<file path="src/rtl/seg7_capture_decoder.sv">
// Samples an asynchronous active-low seven-segment bus, debounces it and
// reports each newly stable pattern as a hex digit through a valid/ready hold.
module seg7_capture_decoder #(
  parameter int unsigned STABLE_CYCLES = 4
) (
  input  logic       clk,
  input  logic       rst_n,
  input  logic [6:0] seg,
  output logic [3:0] digit,
  output logic       digit_valid,
  input  logic       digit_ready,
  output logic       code_err,
  output logic       blank,
  output logic       overrun,
  input  logic       clr_overrun
);

  localparam logic [6:0] BLANK_PAT  = 7'h7F;
  localparam logic [7:0] ACCEPT_CNT = 8'(STABLE_CYCLES - 1);
  localparam logic [6:0] GLYPH [16] = '{
    7'h40, 7'h79, 7'h24, 7'h30, 7'h19, 7'h12, 7'h02, 7'h78,
    7'h00, 7'h10, 7'h08, 7'h03, 7'h46, 7'h21, 7'h06, 7'h0E
  };

  typedef enum logic {TRACK, HOLD} state_t;

  state_t     state_reg, state_next;
  logic [6:0] sync1_reg, seg_s_reg, last_reg;
  logic [7:0] stable_cnt_reg;
  logic [3:0] digit_reg;
  logic       err_reg, blank_reg, overrun_reg;

  logic [15:0] glyph_hit;
  logic [3:0]  glyph_val;
  logic        is_glyph, accept, reportable, load_report, ovr_set;

  // The counter looks ahead at the first stage, so it reads 0 in exactly
  // the cycle where seg_s differs from its previous value.
  always_ff @(posedge clk or negedge rst_n) begin
    if (!rst_n) begin
      sync1_reg      <= BLANK_PAT;
      seg_s_reg      <= BLANK_PAT;
      stable_cnt_reg <= '0;
    end else begin
      sync1_reg <= seg;
      seg_s_reg <= sync1_reg;
      if (sync1_reg != seg_s_reg)
        stable_cnt_reg <= '0;
      else if (stable_cnt_reg != 8'hFF)
        stable_cnt_reg <= stable_cnt_reg + 8'd1;
    end
  end

  assign accept     = (stable_cnt_reg == ACCEPT_CNT);
  assign reportable = accept && (seg_s_reg != last_reg) && (seg_s_reg != BLANK_PAT);

  genvar gi;
  generate
    for (gi = 0; gi < 16; gi++) begin : g_glyph
      assign glyph_hit[gi] = (seg_s_reg == GLYPH[gi]);
    end
  endgenerate

  always_comb begin
    glyph_val = '0;
    for (int i = 0; i < 16; i++)
      if (glyph_hit[i]) glyph_val = 4'(i);
  end
  assign is_glyph = |glyph_hit;

  always_ff @(posedge clk or negedge rst_n) begin
    if (!rst_n) state_reg <= TRACK;
    else        state_reg <= state_next;
  end

  always_comb begin
    state_next  = state_reg;
    load_report = 1'b0;
    ovr_set     = 1'b0;
    case (state_reg)
      TRACK: begin
        if (reportable) begin
          load_report = 1'b1;
          state_next  = HOLD;
        end
      end
      HOLD: begin
        if (reportable) begin
          // A new report replaces the held one; only an unconsumed one is lost.
          load_report = 1'b1;
          ovr_set     = !digit_ready;
        end else if (digit_ready) begin
          state_next = TRACK;
        end
      end
      default: state_next = TRACK;
    endcase
  end

  always_ff @(posedge clk or negedge rst_n) begin
    if (!rst_n) begin
      last_reg    <= BLANK_PAT;
      digit_reg   <= '0;
      err_reg     <= 1'b0;
      blank_reg   <= 1'b1;
      overrun_reg <= 1'b0;
    end else begin
      if (accept) begin
        last_reg  <= seg_s_reg;
        blank_reg <= (seg_s_reg == BLANK_PAT);
      end
      if (load_report) begin
        digit_reg <= is_glyph ? glyph_val : 4'h0;
        err_reg   <= !is_glyph;
      end
      if (ovr_set)          overrun_reg <= 1'b1;
      else if (clr_overrun) overrun_reg <= 1'b0;
    end
  end

  assign digit       = digit_reg;
  assign code_err    = err_reg;
  assign digit_valid = (state_reg == HOLD);
  assign blank       = blank_reg;
  assign overrun     = overrun_reg;

endmodule
</file>
<file path="config.mk">
export PLATFORM = asap7
export DESIGN_NAME = seg7_capture_decoder
export DESIGN_NICKNAME = d
export VERILOG_FILES = /design/src/rtl/seg7_capture_decoder.sv
export SDC_FILE = /design/constraint.sdc
export NUM_CORES = 1
export LEC_CHECK = 0
export BUFFER_PORTS_ARGS = -buffer_cell BUFx2_ASAP7_75t_R
export CELL_PAD_IN_SITES_DETAIL_PLACEMENT = 0
export CELL_PAD_IN_SITES_GLOBAL_PLACEMENT = 1
export CORE_MARGIN = 0.75
export CORE_UTILIZATION = 45
export CORNER = TC
export CTS_BUF_LIST = BUFx2_ASAP7_75t_R
export DETAILED_ROUTE_END_ITERATION = 8
export GPL_TIMING_DRIVEN = 0
export PLACE_DENSITY_LB_ADDON = 0.1
export RECOVER_POWER = 25
export SYNTH_ARGS = -nofsm -noshare
export SYNTH_HDL_FRONTEND = slang
export SYNTH_SLANG_ARGS = --single-unit
export TNS_END_PERCENT = 1
</file>
<file path="constraint.sdc">
# times in ps, capacitances in fF
create_clock -name clk -period 340 [get_ports clk]
set_input_delay 68 -clock clk [delete_from_list [all_inputs] [get_ports clk]]
set_output_delay 68 -clock clk [all_outputs]
set_load 3 [all_outputs]
</file>
; After elaboration in Yosys (flattened, before gate mapping)
; Cells that the tools add are included.
[word_totals]
reg_bits = 37
mem_bits_rw = 0
out_inout_bits = 8
romBits = 0
latchBits = 0
elab_cells = 66
in_bits = 11
n_memories = 0
[classes]
bitwise = 1
n_mux = 26
addsub = 1
n_mul = 0
n_div = 0
order_cmp = 0
n_eq_ne = 21
shift = 0
n_reduce_logical = 8
[op_table]
columns = op, n
row1 = $mux 4, 14
row2 = $eq 7x7->1 const B, 5
row3 = $eq 7x5->1 const B, 3
row4 = $eq 7x6->1 const B, 3
row5 = $mux 8, 2
row6 = $reduce_or 16->1, 1
row7 = $eq 7x2->1 const B, 2
row8 = $eq 7x4->1 const B, 2
row9 = $ne 7x7->1, 2
row10 = $add 8x1->8 const B, 1
row11 = $eq 8x2->1 const B, 1
row12 = $mux 1, 8
row13 = $ne 8x8->1 const B, 1
row14 = $eq 7x3->1 const B, 1
row15 = $logic_not 7->1, 1
row16 = $ne 7x7->1 const B, 1
row17 = $reduce_bool 2->1, 2
row18 = $logic_and 1x1->1, 2
row19 = $logic_not 1->1, 2
row20 = $mux 2, 1
row21 = $pmux 1 s2, 1
row22 = $not 1->1, 1

; Longest topological paths before layout
; Gate-level depths: netlist of the first run.
[depth]
word_depth = 17
depth_mapped = 6
mapped_depth_nobuf = 5

; Worst setup path after synthesis of the first run
; Ideal clock, no wire load.
[synth_timing]
path_type = reg-to-reg
startpoint = register stable_cnt_reg[5]
endpoint = register err_reg (netlist: code_err)
period_less_slack_ps = 272.8
required_time_ps = 311.7
t_arrival_ps = 244.4
setup_time_ps = 28.3
n_path_buf = 0
stages_incl_launch_ff = 6
path_slack_ps = 67.2
cell_sequence = DFFASRHQNx1 -> AND4x1 -> NAND3x1 -> AO221x2 -> OR4x1 -> OAI22x1
[synth_between]
elab_chain_cells = 4
[synth_lines]
columns = item, line_no
row1 = start: declaration, 29  ; logic [7:0] stable_cnt_reg;
row2 = start signal: assignment, 50  ; stable_cnt_reg <= stable_cnt_reg + 8'd1;
row3 = $eq 8x2->1, 54  ; assign accept = (stable_cnt_reg == ACCEPT_CNT);
row4 = $logic_and 1x1->1 (2 in series), 55  ; assign reportable = accept && (seg_s_reg != last_reg) && (seg_s_reg != BLANK_PAT);
row5 = $mux 1, "82, 88"
row6 = end signal: assignment, 114  ; err_reg <= !is_glyph;
row7 = end: declaration, 31  ; logic err_reg, blank_reg, overrun_reg;
; No other way between the ends.
; A chain may end at the register's enable or synchronous reset.

; Worst setup path after layout of the first run
; Ends and elaborated chain as after synthesis.

==> results of run 1 <==
==> synth_stat cells <==
cell | count | area, um2
AND2x2 | 6 | 0.525
AND3x1 | 16 | 1.40
AND4x1 | 10 | 1.02
AO21x1 | 4 | 0.350
AO221x2 | 1 | 0.160
AO32x1 | 3 | 0.350
AOI21x1 | 2 | 0.233
BUFx2 | 6 | 0.437
BUFx3 | 3 | 0.262
DFFASRHQNx1 | 37 | 14.0
INVx1 | 27 | 1.18
INVx2 | 1 | 0.0583
NAND2x1 | 10 | 0.875
NAND3x1 | 1 | 0.160
NOR2x1 | 4 | 0.350
NOR3x1 | 1 | 0.160
OA211x2 | 8 | 0.933
OA21x2 | 12 | 1.22
OAI21x1 | 2 | 0.233
OAI22x1 | 1 | 0.146
OR3x1 | 5 | 0.437
OR4x1 | 4 | 0.408
OR5x1 | 3 | 0.350
TIEHIx1 | 1 | 0.0437
XNOR2x2 | 14 | 2.25
XOR2x2 | 1 | 0.160
==> stage by stage <==
step / hold slack [ps] / cells / total power, mW
4_1_cts: 6.53 / 301 / 0.175
5_1_grt: 2.31 / 301 / 0.181
3_5_place_dp: 54.8 / 293 / 0.113
2_1_floorplan: 41.3 / 219 / 0.106
6_report: 8.76 / 301 / 0.173
3_3_place_gp: 53.6 / 293 / 0.113
==> per-layer routing <==
metal | up-vias | track usage [%]
M5 | 0 | 1.77
M3 | 91 | 13.2
M6 | 0 | 0
M1 | 705 | -
M7 | - | 0
M2 | 1018 | 16.0
M4 | 14 | 2.30
==> cells by family after synthesis <==
group                     synth area share, %
AOI/OAI and AO/OA                        13.1
xor gates and xnor gates                 8.68
buffers and inverters                    6.99
DFF                                      50.6
other                                   0.158
and+or+nand+nor                          20.5
==> worst max path at each step <==
stage,from,endpoint,slack (ps),cells after the start
3_5_place_dp,stable_cnt_reg[5]$_DFFE_PN0P_,code_err$_DFFE_PN0P_,50,5
4_1_cts,stable_cnt_reg[5]$_DFFE_PN0P_,code_err$_DFFE_PN0P_,49,5
3_3_place_gp,stable_cnt_reg[5]$_DFFE_PN0P_,code_err$_DFFE_PN0P_,50,5
5_1_grt,stable_cnt_reg[5]$_DFFE_PN0P_,code_err$_DFFE_PN0P_,39,5
6_report,stable_cnt_reg[5]$_DFFE_PN0P_,code_err$_DFFE_PN0P_,49,5
2_1_floorplan,stable_cnt_reg[5]$_DFFE_PN0P_,code_err$_DFFE_PN0P_,67,5
==> layout make-up <==
type | instances | area [um2] | share of cell area, %
timing repair buffer | 18 | 1.31 | 4.00
multi-input combinational | 108 | 11.7 | 35.7
buffer | 9 | 0.700 | 2.13
clock inverter | 3 | 0.219 | 0.666
inverter | 28 | 1.24 | 3.77
tie | 37 | 1.62 | 4.93
tap | 56 | 1.63 | 4.97
sequential | 37 | 14.0 | 42.7
clock buffer | 5 | 0.365 | 1.11
==> power by group through the flow <==
stage	combinational (mW)	clock, mW	sequential (mW)
2_1_floorplan	0.0184	0	0.0875
5_1_grt	0.0267	0.0693	0.0849
4_1_cts	0.0250	0.0651	0.0848
6_report	0.0250	0.0630	0.0848
3_3_place_gp	0.0250	0	0.0877
3_5_place_dp	0.0249	0	0.0878
==> worst register-to-register path, stage delays in order, from the launching register on <==
cell,delay (ps)
DFFASRHQNx1,84
AND4x1,46
NAND3x1,27
AO221x2,55
OR4x1,45
OAI22x1,17
==> impl_metrics.yaml, run 1 <==
critical_path:
  critPathRequiredTime_ps: 374
  cp_cell_sequence: "AND4x1, NAND3x1, AO221x2, OR4x1, OAI22x1"
  critPathMaxFanout: 6
  rrSetupSlack_ps: 49
  worstSetupPathType: "reg -> reg"
  cpPeakStageDelay_ps: 84
  cp_top_family: "simple AND/OR/NAND/NOR gates"
  start_kind: "flip-flop"
  end_kind: "flip-flop"
  worstPathArrival_ps: 325
  reg2reg_depth: 5
  r2r_start: "stable_cnt_reg[5]$_DFFE_PN0P_"
  slowest_stage: "DFFASRHQNx1"
  crit_buf_inv: 0
  reg2reg_to: "code_err$_DFFE_PN0P_"
clocking:
  cts_root_buf: "BUFx2"
  cts_resized: 0
  post-cts-setup-buffer-count: 0
  clock_sinks: 37
  cts_buffers: 5
  cts_hold_buffers: 0
  clock_path_buffers: 2
  clkTransAtPathRegs_ps: 36
  clock_latency_ps: 53
  cts_tree: "done"
  cts_htree_levels: 2
final_layout:
  final_cell_area_um2: 32.8
  fin_util_pct: 55.5
  mostFrequentLayoutCells: "DFFASRHQNx1 (37), TIEHIx1 (37), BUFx2 (29)"
  largest_reg_flops: 8
  area_delta_synth_final_pct: 18.4
  nFillCells: 347
  antennaDiodeCount: 0
  nNetsFinal: 255
  drive_above_1_share_pct: 31.8
synth:
  ys_ff_latch: 37
  synth_cells: 183
  synth_warnings: 1
  syn_area_um2: 27.7
  postSynthAreaPerCell_um2: 0.152
  ys_types: 26
  synth-seq-area-share_pct: 50.6
power:
  p_per_area_mw_per_mm2: 5260
  p_leak_nw: 21.9
  internal_power_uw: 112
  pwr-share-clk_pct: 36.5
  p_seq_share_pct: 49.1
  vdd.ir_drop.worst_mv: 1.97
  switching_share_pct: 35.2
  comb_power_share_pct: 14.5
  p_sw_uw: 60.8
flow_run:
  max_cap_violations: 0
sta:
  setup_viol: 0
  relSlewSlack_pct: 36.6
  fmax_mhz: 3440
  fin_crit_sh_pct: 85.6
  period_minus_slack_ps: 291
  layout_setup_ws_ps: 49.1
  slew_violations: 0
  setup_tns_ps: 0
  hold_viol: 0
  worst_pin_slew_ps: 203
  clock_skew_ps: 5.10
  rsz0062_at_grt: "false"
placed_design:
  post_dp_cell_area_um2: 32.3
  globalplace.congestion: 0.551
  dpl.hpwl_um: 324
  portBuffers: 18
  pre_cts_slack_ps: 50.1
drt:
  drt-vias-per-instance: 6.07
  dr.pass1.iters: 2
  dr.max_layer_used: "M5"
  dr_total_vias: 1828
  drc: 0
  drt-wirelength-per-cell_um: 1.47
  postRouteAntennaNets: 0
  drt_iter0_drc: 26
  drt-total-wl_um: 442
  drt-m2-wl_um: 178
  m4_length_um: 32
  m3_length_um: 219
min_path:
  min_from: "seg[6]"
  whs_path_depth: 1
  min_to: "sync1_reg[6]$_DFF_PN1_"
  hold_path_class: "in -> reg"
global_routing:
  grt_first_pass_wirelength_um: 751
  grt_max_degree: 38
  grt_overflow: 0
  grt_pass1_vias: 1645
  grt_use_total_pct: 6.81
floorplanning:
  coreArea_um2: 59.2
  num_rows: 28
  die_h_um: 9.35
  ios: 19
  dieArea_um2: 87.4
  fp.dieW_um: 9.35
  initial_utilization_pct: 46.8
status:
  status: "complete, no violations"
Power figures use the tool's default switching activity.
==> run 2, diff against run 1 <==
- ABC_AREA: unset -> 1
==> run 2 against run 1 <==
Sequential cell count stayed put. Sequential share of layout area fell by 5.4 points. Non-clock buffer count fell by 2. Die area grew 14%.
==> impl_metrics.yaml, run 2 <==
placed_design:
  globalplace.congestion: 0.546
  dpl.hpwl_um: 349
  portBuffers: 18
  dp.cells: 341
  pre_cts_slack_ps: 68.7
min_path:
  hold_path_class: "in -> reg"
  whs_path_depth: 1
critical_path:
  crit_path_end: "digit[0]$_DFFE_PN0P_"
  end_kind: "flip-flop"
  crit_buf_inv: 0
  worstSetupPathType: "reg -> reg"
  critPathRequiredTime_ps: 378
  rrSetupSlack_ps: 74
  reg2reg_to: "digit[0]$_DFFE_PN0P_"
  crit_cells: 6
  cp_cell_sequence: "XNOR2x2, NAND3x1, NOR2x1, NOR2x2, NOR2x1, AOI21x1"
  slowest_stage: "DFFASRHQNx1"
  cp_top_family: "simple AND/OR/NAND/NOR gates"
  worstPathArrival_ps: 304
  reg2reg_depth: 6
  critPathMostFrequentCell: "NOR2x1"
  start_kind: "flip-flop"
  crit_start: "seg_s_reg[4]$_DFF_PN1_"
  r2r_start: "seg_s_reg[4]$_DFF_PN1_"
  cpPeakStageDelay_ps: 89
  critPathMaxFanout: 10
flow_run:
  max_cap_violations: 0
floorplanning:
  ios: 19
  die_h_um: 9.99
  initial_utilization_pct: 45.7
  fp.dieW_um: 9.99
  num_rows: 31
  dieArea_um2: 99.8
  coreArea_um2: 71.0
power:
  p_per_area_mw_per_mm2: 4650
  p_leak_nw: 25.3
  p_total_uw: 175
  vdd.ir_drop.worst_mv: 1.48
final_layout:
  area_delta_synth_final_pct: 16.0
  mostFrequentLayoutCells: "NOR2x1 (37), DFFASRHQNx1 (37), TIEHIx1 (37)"
  largest_reg_flops: 8
  seq_area_um2: 14.0
  drive_above_1_share_pct: 24.5
  fin_util_pct: 53.0
  nNetsFinal: 297
  multi_input_area_um2: 15.7
  antennaDiodeCount: 0
  layout.cells.non_filler: 348
  nFillCells: 427
clocking:
  post-cts-setup-buffer-count: 0
  clock_latency_ps: 52
  clock_sinks: 37
  cts_root_buf: "BUFx2"
  cts_buffers: 5
  clock_path_buffers: 2
  cts_tree: "done"
  cts_htree_levels: 2
  cts_hold_buffers: 0
  clkTransAtPathRegs_ps: 33
  cts_resized: 0
synth:
  yosys-top-cells-area: "DFFASRHQNx1 (43%), NOR2x1 (10%), NAND2x1 (7.8%)"
  synth_top_area_share_pct: 43.3
  ys_ff_latch: 37
  ys_top_cells_by_count: "DFFASRHQNx1 (37), NOR2x1 (37), INVx1 (32)"
  yosys.area.top_type: "DFFASRHQNx1"
  syn_area_um2: 32.4
  synth-seq-area-share_pct: 43.3
  postSynthAreaPerCell_um2: 0.144
  ys_types: 28
  synth_cells: 225
  ys_async_sr_fraction_pct: 100
  synth_ff_type: "DFFASRHQNx1"
  synth_warnings: 1
drt:
  m3_length_um: 228
  postRouteAntennaNets: 0
  dr_total_vias: 1822
  drt_iter0_drc: 22
  dr.pass1.iters: 2
  drt-total-wl_um: 438
  m4_length_um: 21
  drt-wirelength-per-cell_um: 1.26
  drc: 0
  drt-vias-per-instance: 5.24
  drt-m2-wl_um: 182
sta:
  setup_tns_ps: 0
  relSlewSlack_pct: 35.3
  hold_viol: 0
  fmax_mhz: 3750
  layout_setup_ws_ps: 73.5
  worst_pin_slew_ps: 207
  fin_crit_sh_pct: 78.4
  setup_viol: 0
  rsz0062_at_grt: "false"
  slew_violations: 0
  clock_skew_ps: 4.46
  period_minus_slack_ps: 266
status:
  status: "complete, no violations"
global_routing:
  grt_first_pass_wirelength_um: 767
  grt_pass1_vias: 1767
  grt_max_degree: 38
  grt_use_total_pct: 6.07
  grt_overflow: 0
## run 2: layer usage
metal | vias up | share of wire, % | track usage (%)
M1 | 747 | - | -
M2 | 1032 | 42 | 13.0
M3 | 35 | 52 | 12.9
M4 | 8 | 4.8 | 2.14
M5 | 0 | 1.1 | 1.42
M6 | 0 | 0 | 0
M7 | - | 0 | 0
## run 2: logic make-up (layout without fill, tap and decap cells)
logic type | count (synthesis) | in the layout | share of synthesized area (%)
simple gates | 94 | 94 | 28.6
other cells | 1 | 37 | 0.135
flops | 37 | 37 | 43.3
buf+inv | 44 | 69 | 8.05
xor+xnor | 19 | 19 | 9.67
compound gates | 30 | 30 | 10.3
## run 2: cell type report
class,instances,area share [%]
Buffer,7,2.44
Clock buffer,6,1.16
Clock inverter,1,0.155
Inverter,37,4.50
Multi-Input combinational cell,143,41.9
Sequential cell,37,37.3
Tap cell,62,4.81
Tie cell,37,4.30
Timing Repair Buffer,18,3.49
## run 2: report_power, final
group | total [mW] | internal (mW) | switching, mW | leakage, nW
clock | 0.0591 | 0.0187 | 0.0404 | 0.460
sequential | 0.0848 | 0.0829 | 0.00190 | 5.74
combinational | 0.0311 | 0.0117 | 0.0193 | 19.1
## run 2: how the worst min path moves through the flow
| stage | to | start |
|---|---|---|
| final | sync1_reg[1]$_DFF_PN1_ | seg[1] |
| after global routing | sync1_reg[6]$_DFF_PN1_ | seg[6] |
| after CTS | sync1_reg[4]$_DFF_PN1_ | seg[4] |
| after global placement | seg_s_reg[3]$_DFF_PN1_ | sync1_reg[3]$_DFF_PN1_ |
| after floorplan | blank$_DFFE_PN1P_ | rst_n |
| after detailed placement | seg_s_reg[1]$_DFF_PN1_ | sync1_reg[1]$_DFF_PN1_ |
## run 2: per-stage QoR
step	hold WS, ps	cell area, um2
2_1_floorplan	41.3	34.0
6_report	10.9	37.6
3_3_place_gp	53.9	37.1
5_1_grt	5.37	37.6
3_5_place_dp	54.9	37.1
4_1_cts	8.71	37.6
==> run 3, diff against run 2 <==
- ABC_AREA: 1 -> 0
- clock period: 340 -> 220 ps (I/O delays scaled with it)
==> run 3 against run 2 <==
Highest routed layer unchanged. Critical path depth is the same. The flow now finishes with violations (setup timing). Setup slack lost 120 ps. Combinational power grew 59%. Count of clock-buffer cells in the layout shrank 1. Sequential share of layout area grew 1.6 points. Critical path type unchanged.
==> impl_metrics.yaml, run 3 (same netlist as run 1, synthesis figures left out) <==
clocking:
  cts_tree: "done"
  clkTransAtPathRegs_ps: 38
  clock_sinks: 37
  clock_path_buffers: 2
  cts_root_buf: "BUFx2"
  cts_buffers: 5
  clock_latency_ps: 54
  cts_htree_levels: 2
floorplanning:
  num_rows: 28
  coreArea_um2: 59.2
  dieArea_um2: 87.4
  initial_utilization_pct: 46.8
  fp.dieW_um: 9.35
  die_h_um: 9.35
  ios: 19
drt:
  postRouteAntennaNets: 0
  drt-vias-per-instance: 5.99
  dr_total_vias: 2008
  dr.pass1.iters: 2
  drt-total-wl_um: 498
  drt-wirelength-per-cell_um: 1.49
  drc: 0
  drt_iter0_drc: 58
power:
  pwr-share-clk_pct: 35.7
  p_sw_uw: 99.0
  switching_share_pct: 35.3
  internal_power_uw: 181
  p_leak_nw: 27.1
  comb_power_share_pct: 17.6
  vdd.ir_drop.worst_mv: 2.19
  p_per_area_mw_per_mm2: 7770
  p_seq_share_pct: 46.7
global_routing:
  grt_first_pass_wirelength_um: 831
  grt_overflow: 0
  grt_pass1_vias: 1859
  grt_max_degree: 38
  grt_use_total_pct: 7.50
critical_path:
  slowest_stage: "DFFASRHQNx1"
  r2r_start: "seg_s_reg[6]$_DFF_PN1_"
  worstPathArrival_ps: 300
  cp_cell_sequence: "BUFx3, XNOR2x2, AND3x1, AO221x2, OR4x1, OAI22x1"
  critPathMaxFanout: 5
  start_kind: "flip-flop"
  reg2reg_depth: 6
  critPathRequiredTime_ps: 255
  worstSetupPathType: "reg -> reg"
  end_kind: "flip-flop"
  cpPeakStageDelay_ps: 70
  rrSetupSlack_ps: -45
  reg2reg_to: "code_err$_DFFE_PN0P_"
placed_design:
  dp.cells: 293
  portBuffers: 18
  globalplace.congestion: 0.539
  dpl.hpwl_um: 335
final_layout:
  area_delta_synth_final_pct: 30.0
  multi_input_area_um2: 11.7
  largest_reg_flops: 8
  drive_above_1_share_pct: 40.5
  antennaDiodeCount: 0
  mostFrequentLayoutCells: "DFFASRHQNx1 (37), TIEHIx1 (37), BUFx2 (37)"
  seq_area_um2: 14.0
  fin_util_pct: 60.9
  layout.cells.non_filler: 335
  nNetsFinal: 289
  nFillCells: 323
min_path:
  hold_path_class: "in -> reg"
  min_to: "overrun$_DFFE_PN0P_"
  whs_path_depth: 3
  min_from: "clr_overrun"
sta:
  worst_pin_slew_ps: 206
  rsz0062_at_grt: "true"
  slew_violations: 0
  clock_skew_ps: 5.37
  setup_tns_ps: -595
  hold_viol: 0
  layout_setup_ws_ps: -44.9
  setup_viol: 21
  fin_crit_sh_pct: 120
  fmax_mhz: 3770
  period_minus_slack_ps: 265
  relSlewSlack_pct: 35.7
status:
  violations: "setup timing"
  status: "finished with violations"
flow_run:
  max_cap_violations: 0
run 3: cell count changes in the layout (fill, tap and decap cells not counted), moves of 10 or more:
cell and change:
AND3x1 +14, OA21x2 +10, NAND2x1 -19, NOR2x1 -33, AOI21x1 -10, XNOR2x2 +10, BUFx3 +23, BUFx2 +12
run 3: area by class of cell:
| cell class | instances | share of cell area, % |
|---|---|---|
| Timing Repair Buffer | 52 | 11.5 |
| Inverter | 28 | 3.44 |
| Tie cell | 37 | 4.49 |
| Clock buffer | 5 | 1.01 |
| Tap cell | 56 | 4.53 |
| Sequential cell | 37 | 38.9 |
| Multi-Input combinational cell | 108 | 32.6 |
| Clock inverter | 3 | 0.607 |
| Buffer | 9 | 2.99 |
run 3: repair_timing:
item	CTS	global route
pin swaps	5	7
endpoints found under the setup margin	22	22
gates resized for setup	9	4
hold buffers	14	0
hold endpoints to repair	7	0
setup buffers	16	4
run 3: power groups by stage:
stage	logic [mW]	clock network [mW]	registers (mW)
3_5_place_dp	0.0386	0	0.136
5_1_grt	0.0524	0.106	0.131
2_1_floorplan	0.0284	0	0.135
3_3_place_gp	0.0386	0	0.136
6_report	0.0493	0.0999	0.131
4_1_cts	0.0481	0.101	0.131
run 3: per-layer routing:
layer  part of all wire [%]  vias to the layer above  routed length, um  track usage (%)
M1                        -                      773                  -                -
M2                       36                     1118                180             16.4
M3                       52                      102                261             15.6
M4                      9.2                       15                 46             2.39
M5                      2.0                        0                 10             1.97
M6                        0                        0                  0                0
M7                        0                        -                  0                0
run 3: worst max-delay path by stage:
stage                                        from                   end  cells past startpoint
finish                     seg_s_reg[6]$_DFF_PN1_  code_err$_DFFE_PN0P_                      6
global route               seg_s_reg[6]$_DFF_PN1_  code_err$_DFFE_PN0P_                      6
CTS                        seg_s_reg[5]$_DFF_PN1_  code_err$_DFFE_PN0P_                      6
detailed placement  stable_cnt_reg[5]$_DFFE_PN0P_  code_err$_DFFE_PN0P_                      5
global placement    stable_cnt_reg[5]$_DFFE_PN0P_  code_err$_DFFE_PN0P_                      5
floorplan           stable_cnt_reg[5]$_DFFE_PN0P_  code_err$_DFFE_PN0P_                      5
run 3: worst max-delay path, delay by kind of cell, from the launching register on:
kind	cells	cell delay, ps
DFF	1	70
AOI/OAI and AO/OA	2	59
and+or+nand+nor	2	59
xor gates and xnor gates	1	34
buffers and inverters	1	23
run 3: per-stage QoR:
stage                     hold WS (ps)  area, um2  total power, mW  setup slack (ps)
after CTS                         5.52       35.6            0.279             -47.0
after floorplan                   17.3       29.3            0.164             -52.1
final                             6.68       36.1            0.280             -44.9
after detailed placement          49.5       32.3            0.174             -69.0
after global placement            49.4       32.3            0.174             -68.7
after global routing              3.57       36.1            0.289             -51.6
